==> src/rtl/ncl_dualrail_wavefront_src.sv <==
// ncl_dualrail_wavefront_src
// Clocked source for NCL threshold-gate pipelines. Takes single-rail words on
// a valid/ready handshake and drives each one as a dual-rail DATA wavefront,
// then returns the rails to NULL. Sequencing follows the downstream completion
// acknowledge ki (1 = request-for-data, 0 = request-for-null). A per-phase
// watchdog flags a stuck handshake and parks the block in ERR until err_clr.
module ncl_dualrail_wavefront_src #(
   parameter int unsigned WIDTH   = 4,
   parameter int unsigned TIMEOUT = 255,
   parameter int unsigned CNT_W   = 16
) (
   input  logic             clk,
   input  logic             rst,
   input  logic             in_valid,
   output logic             in_ready,
   input  logic [WIDTH-1:0] in_data,
   output logic [WIDTH-1:0] rail1,
   output logic [WIDTH-1:0] rail0,
   input  logic             ki,
   input  logic             err_clr,
   output logic             busy,
   output logic             timeout_err,
   output logic [CNT_W-1:0] wave_cnt
);

   typedef enum logic [1:0] {
      ST_IDLE = 2'd0,
      ST_DATA = 2'd1,
      ST_NULL = 2'd2,
      ST_ERR  = 2'd3
   } state_t;

   // The watchdog fires on the cycle the counter would step onto TIMEOUT.
   localparam logic [15:0]      TMO_LAST = 16'(TIMEOUT - 1);
   localparam logic [CNT_W-1:0] WAVE_ONE = CNT_W'(1);

   state_t           state_q;
   logic             ki_meta_q;
   logic             ki_s_q;
   logic [WIDTH-1:0] rail1_q;
   logic [WIDTH-1:0] rail0_q;
   logic             busy_q;
   logic             tmo_err_q;
   logic [CNT_W-1:0] wave_cnt_q;
   logic [15:0]      tmo_cnt_q;
   logic             accept;
   logic             tmo_hit;

   // Bring the asynchronous acknowledge into the clock domain (2-flop sync).
   always_ff @(posedge clk or posedge rst) begin
      if (rst) begin
         ki_meta_q <= 1'b0;
         ki_s_q    <= 1'b0;
      end else begin
         ki_meta_q <= ki;
         ki_s_q    <= ki_meta_q;
      end
   end

   // Ready only while idle and the downstream is requesting data.
   always_comb begin
      in_ready = 1'b0;
      if (state_q == ST_IDLE) begin
         in_ready = ki_s_q;
      end else begin
         in_ready = 1'b0;
      end
   end

   // Decode the handshake and watchdog conditions used by the FSM.
   always_comb begin
      accept  = in_valid & in_ready;
      tmo_hit = 1'b0;
      if (tmo_cnt_q == TMO_LAST) begin
         tmo_hit = 1'b1;
      end else begin
         tmo_hit = 1'b0;
      end
   end

   // Wavefront FSM: rails, busy, sticky error, wave counter and watchdog.
   always_ff @(posedge clk or posedge rst) begin
      if (rst) begin
         state_q    <= ST_IDLE;
         rail1_q    <= '0;
         rail0_q    <= '0;
         busy_q     <= 1'b0;
         tmo_err_q  <= 1'b0;
         wave_cnt_q <= '0;
         tmo_cnt_q  <= 16'd0;
      end else begin
         case (state_q)
            ST_IDLE: begin
               if (accept) begin
                  // The rails themselves hold the latched word for the DATA phase.
                  state_q   <= ST_DATA;
                  rail1_q   <= in_data;
                  rail0_q   <= ~in_data;
                  busy_q    <= 1'b1;
                  tmo_cnt_q <= 16'd0;
               end
            end
            ST_DATA: begin
               // An expected ki transition wins over a simultaneous timeout.
               if (!ki_s_q) begin
                  state_q   <= ST_NULL;
                  rail1_q   <= '0;
                  rail0_q   <= '0;
                  tmo_cnt_q <= 16'd0;
               end else if (tmo_hit) begin
                  state_q   <= ST_ERR;
                  rail1_q   <= '0;
                  rail0_q   <= '0;
                  busy_q    <= 1'b0;
                  tmo_err_q <= 1'b1;
                  tmo_cnt_q <= 16'd0;
               end else begin
                  tmo_cnt_q <= tmo_cnt_q + 16'd1;
               end
            end
            ST_NULL: begin
               if (ki_s_q) begin
                  state_q    <= ST_IDLE;
                  busy_q     <= 1'b0;
                  wave_cnt_q <= wave_cnt_q + WAVE_ONE;
                  tmo_cnt_q  <= 16'd0;
               end else if (tmo_hit) begin
                  state_q   <= ST_ERR;
                  busy_q    <= 1'b0;
                  tmo_err_q <= 1'b1;
                  tmo_cnt_q <= 16'd0;
               end else begin
                  tmo_cnt_q <= tmo_cnt_q + 16'd1;
               end
            end
            ST_ERR: begin
               if (err_clr) begin
                  state_q   <= ST_IDLE;
                  tmo_err_q <= 1'b0;
                  tmo_cnt_q <= 16'd0;
               end
            end
            default: begin
               state_q   <= ST_IDLE;
               rail1_q   <= '0;
               rail0_q   <= '0;
               busy_q    <= 1'b0;
               tmo_cnt_q <= 16'd0;
            end
         endcase
      end
   end

   assign rail1       = rail1_q;
   assign rail0       = rail0_q;
   assign busy        = busy_q;
   assign timeout_err = tmo_err_q;
   assign wave_cnt    = wave_cnt_q;

endmodule

==> config.mk <==
export PLATFORM = ihp-sg13g2
export DESIGN_NAME = ncl_dualrail_wavefront_src
export DESIGN_NICKNAME = d
export VERILOG_FILES = /design/src/rtl/ncl_dualrail_wavefront_src.sv
export SDC_FILE = /design/constraint.sdc
export NUM_CORES = 1
export LEC_CHECK = 0
export BUFFER_PORTS_ARGS = -buffer_cell sg13g2_buf_2
export CAP_MARGIN = 25
export CORE_MARGIN = 25
export CORE_UTILIZATION = 61
export CTS_BUF_LIST = sg13g2_buf_8
export CTS_CLUSTER_SIZE = 6
export DETAILED_ROUTE_END_ITERATION = 16
export GPL_ROUTABILITY_DRIVEN = 0
export GPL_TIMING_DRIVEN = 0
export PLACE_DENSITY = 0.95
export RECOVER_POWER = 50
export SYNTH_ARGS = -nofsm -noshare
export SYNTH_HDL_FRONTEND = slang
export SYNTH_SLANG_ARGS = --single-unit
export TNS_END_PERCENT = 5
==> constraint.sdc <==
create_clock -name clk -period 3 [get_ports clk]
set_input_delay 0.6 -clock clk [delete_from_list [all_inputs] [get_ports clk]]
set_output_delay 0.6 -clock clk [all_outputs]
set_load 0.02 [all_outputs]
# ---- Word-level counts from Yosys, hierarchy flattened
# Index checks and enable logic that the tools add are counted.
dict set report op_classes {
  eq_ne 9
  n_reduce_logical 9
  n_mux 30
  n_bitwise 2
  n_addsub 2
}
# cell count
set ops {}
lappend ops {{$mux W16} 5}
lappend ops {{$pmux W16 S4} 1}
lappend ops {{$add A16 B1 Y16 const B} 2}
lappend ops {{$eq A16 B8 Y1 const B} 1}
lappend ops {{$mux W4} 4}
lappend ops {{$pmux W4 S2} 2}
lappend ops {{$mux W1} 10}
lappend ops {{$mux W2} 5}
lappend ops {{$ne A2 B2 Y1 const B} 4}
lappend ops {{$pmux W2 S4} 1}
lappend ops {{$pmux W1 S3} 2}
lappend ops {{$reduce_and A3 Y1} 2}
lappend ops {{$reduce_bool A3 Y1} 2}
lappend ops {{$eq A2 B2 Y1 const B} 2}
lappend ops {{$not A4 Y4} 1}
lappend ops {{$reduce_and A2 Y1} 2}
lappend ops {{$reduce_and A4 Y1} 1}
lappend ops {{$ne A3 B3 Y1 const B} 1}
lappend ops {{$eq A2 B1 Y1 const B} 1}
lappend ops {{$logic_not A2 Y1} 1}
lappend ops {{$reduce_bool A2 Y1} 1}
lappend ops {{$and A1 B1 Y1} 1}
dict set report totals {
  in_bits 9
  output_inout_bits 27
  ff_bits 46
  wordCells 61
}

# ---- Depth between registers and ports, before layout
dict set report logic_depth {
  depth_word 5
  ltp_mapped 6
  mapped_depth_nobuf 4
}

# ---- Worst setup path before layout
# No wires, ideal clock.
dict set report synth_timing {
  path_kind {input to register}
  startpoint {in in_valid}
  endpoint {reg state_q[0]}
  setup_ns 0.121
  path_slack_ns 1.675
  path_buffers 2
  stages 6
  required_ns 2.879
  arrival_ns 1.204
  path_cell_list {nand2_1 -> a22oi_1 -> buf_1 -> buf_1 -> nand4_1 -> nand3_1}
}
dict set report synth_between {
  elab_chain_cells 3
}
# item line
set synth_lines {}
lappend synth_lines {{start: declaration} 14} ;# input logic in_valid,
lappend synth_lines {{$and A1 B1 Y1} 72} ;# accept = in_valid & in_ready;
lappend synth_lines {{$ne A2 B2 Y1 (no line)} -}
lappend synth_lines {{$reduce_and A2 Y1 (no line)} -}
lappend synth_lines {{end signal: assignment} 84} ;# state_q <= ST_IDLE;
lappend synth_lines {{end signal: assignment} 96} ;# state_q <= ST_DATA;
lappend synth_lines {{end signal: assignment} 106} ;# state_q <= ST_NULL;
lappend synth_lines {{end: declaration} 37} ;# state_t state_q;
# Every way passes these cells.
# A chain may end at the register's enable or synchronous reset.

# ---- Worst setup path in the final report
dict set report layout_timing {
  startpoint {reg state_q[0]}
  endpoint {out in_ready}
}
dict set report layout_between {
  elab_chain_cells 2
}
# item line
set layout_lines {}
lappend layout_lines {{$logic_not A2 Y1} 63} ;# if (state_q == ST_IDLE) begin
lappend layout_lines {{$mux W1} 63}
lappend layout_lines {{end: declaration} 15} ;# output logic in_ready,
# Every way passes these cells.

==> impl_metrics.csv <==
group,metric,value,unit
cts,htreeDepth,3,
layout,area_growth,13.5,%
floorplanning,nWellTaps,0,
setup_path,path_buf_inv,3,
min_path,hold_path_depth,0,
cts,clock_path_buffers,2,
synth,synth_seq_cells,46,
route,antenna_left,0,
setup_path,path_class,"reg -> out",
setup_path,crit_slowest_cell,"dfrbpq_1",
floorplanning,io_pins,36,
placed_design,pre_cts_ws,1.30,ns
layout,mostFrequentLayoutCell,"buf_1",
cts,insertion_delay,0.17,ns
route,vias,2079,
setup_path,endpoint_kind,"output pin",
synth,syn-cell-area,4290,sq um
sta,setup_viol,0,
setup_path,cp_cell_sequence,"buf_1 > buf_1 > nand2b_1 > nor2_1 > buf_2",
sta,min_period_over_period,54.8,%
global_route,grt_pass1_vias,2036,
sta,rsz0062_at_grt,"false",
setup_path,regToRegSetupSlack,1.60,ns
synth,synth_cell_types,29,
sta,hold_viol,0,
run,cap_violations,0,
synth,synth_nets,254,
global_route,grt_max_degree,9,
pwr,p_sw_share,26.3,%
layout,finalNonFillerCells,306,
layout,fin_nets,315,
sta,worst_pin_slew,0.389,ns
route,drc_errors,0,
sta,drv_fanout,0,
route,vias_per_cell,6.79,
placed_design,dp_hpwl,6280,um
floorplanning,die_w,134,um
pwr,share_comb_of_total_power,22.8,%
synth,postSynthAreaPerCell,17.5,sq um
setup_path,crit_family,"buffers and inverters",
pwr,p_per_area,378,nW/um^2
setup_path,critPathMaxFanout,8,
global_route,globalRoutemetal4Util,0.155,%
pwr,clkPwrFrac,20.1,%
cts,tritoncts,"done",
layout,drive_gt1_share,7.19,%
sta,slew_headroom,84.5,%
min_path,hold_end,"ki_s_q",
sta,setup_ws,1.36,ns
floorplanning,fp.dieArea,17900,sq um
pwr,ir_drop,2.79,mV
cts,cts_setup_buffers,0,
pwr,seq_power_share,57.1,%
cts,cts_buffers,9,
global_route,grt_pass1_wl,13000,um
route,firstDrtPassIters,4,
route,wl_metal2,4280,um
global_route,grt.metal3_usage,9.23,%
min_path,min_from,"ki_meta_q",
route,drtIter0Drc,195,
pwr,p_int,1.36,mW
placed_design,port_buffers,35,
synth,ys_warn_count,1,
floorplanning,die_y,134,um
setup_path,crit_path_frequent_cell,"buf_1",
setup_path,r2r_cells,7,
cts,ctsResizeCount,0,
global_route,grt_use_metal2,17.5,%
sta,fmax,0.609,GHz
layout,postLayoutCellArea,4880,sq um
route,wl_metal4,448,um
setup_path,crit_required,2.40,ns
global_route,gr-usage-all-layers,6.48,%
pwr,power_leakage,133,nW
floorplanning,rows,21,
setup_path,cp-start-kind,"flip-flop",
floorplanning,core,6590,sq um
floorplanning,initial_core_util,65.2,%
synth,syn_inst,245,
setup_path,r2r_end,"tmo_cnt_q[10]",
cts,clockRootBuffer,"buf_8",
layout,diodes,0,
pwr,finalPower,1.84,mW
route,dr_wl_metal3,3330,um
cts,path_clk_slew,0.03,ns
min_path,hold_class,"reg -> reg",
global_route,globalRoute.busiestLayer,"Metal2",
setup_path,arrival,1.04,ns
setup_path,timing.rr.start,"state_q[1]",
placed_design,post-place-cells,295,
global_route,antenna_found_initial,0,
layout,layout_common_cells,"buf_1, dfrbpq_1, nand2_1",
setup_path,slowest_delay,0.22,ns
route,wl,8050,um
pwr,netSwitchingPower,485,uW
sta,hold_slack,0.194,ns
route,wl_per_cell,26.3,um
sta,fin_crit,1.64,ns
synth,ys_seq_area_share,52.5,%
sta,maxSlewViolCount,0,
status,outcome,"finished clean",
layout,n_fill_cell,292,
placed_design,place_area,4720,sq um
cts,cts_sinks,46,
global_route,overflow,0,
sta,tns,0,ns
sta,finalClockSkew,0.00223,ns
cts,ctsHoldBuffers,0,
layout,final_util,74.0,%
synth_stat cells (all sizes together):
master | n | area, sq um
o21ai | 12 | 109
a221oi | 3 | 43.5
dfrbpq | 46 | 2250
or3 | 1 | 12.7
xnor2 | 17 | 247
nand3 | 16 | 145
xor2 | 4 | 58.1
and4 | 9 | 131
inv | 13 | 70.8
and3 | 2 | 25.4
nor3 | 16 | 152
nand2 | 18 | 131
a22oi | 8 | 86.8
mux2 | 2 | 36.3
nand4 | 9 | 98.0
nor2 | 9 | 65.3
buf | 11 | 88.9
nand2b | 1 | 9.07
a21o | 6 | 76.2
nor4 | 13 | 174
or2 | 1 | 9.07
a21oi | 13 | 118
nor2b | 4 | 36.3
nand3b | 5 | 63.5
and2 | 6 | 54.4
area by class of cell:
| type | count | area [sq um] | share of cell area (%) |
|---|---|---|---|
| clock buffer | 9 | 212 | 4.35 |
| buffer | 11 | 88.9 | 1.82 |
| multi-input combinational | 175 | 1860 | 38.1 |
| sequential | 46 | 2250 | 46.2 |
| clock inverter | 2 | 10.9 | 0.223 |
| timing repair buffer | 50 | 379 | 7.78 |
| inverter | 13 | 70.8 | 1.45 |
sequential cells by signal, summed over array words and instances, names as in the netlist:
signal,cells
ki_s_q,1
wave_cnt,16
rail0,4
ki_meta_q,1
timeout_err,1
busy,1
rail1,4
state_q,2
tmo_cnt_q,16
logic make-up (layout without fill, tap and decap cells):
logic type | after synthesis | in the layout | synth area share (%)
and+or+nand+nor | 110 | 110 | 25.8
buffers and inverters | 24 | 85 | 3.72
AOI/OAI and AO/OA | 42 | 42 | 10.1
DFF | 46 | 46 | 52.5
muxes | 2 | 2 | 0.845
xor gates and xnor gates | 21 | 21 | 7.10
power by group through the flow:
stage               clock, mW  combinational (mW)  sequential (mW)
floorplan                   0               0.245             1.08
global placement            0               0.397             1.05
detailed placement          0               0.433             1.06
CTS                     0.375               0.436             1.05
global route            0.403               0.468             1.06
finish                  0.370               0.420             1.05
per-layer routing:
layer   vias to the layer above  share of wire, %
Metal1                     1053                 -
Metal2                      952                53
Metal3                       74                41
Metal4                        0               5.6
Metal5                        -                 0
worst max path at each step:
stage	from	endpoint	slack [ns]	cells past startpoint
floorplan	rst	busy	1.39	1
global placement	rst	rail0[2]	1.06	2
detailed placement	in_valid	state_q[0]	1.30	8
CTS	state_q[0]	in_ready	1.35	5
global route	state_q[0]	in_ready	1.25	5
finish	state_q[0]	in_ready	1.36	5
Note: power is estimated with default switching activity, not from simulation.
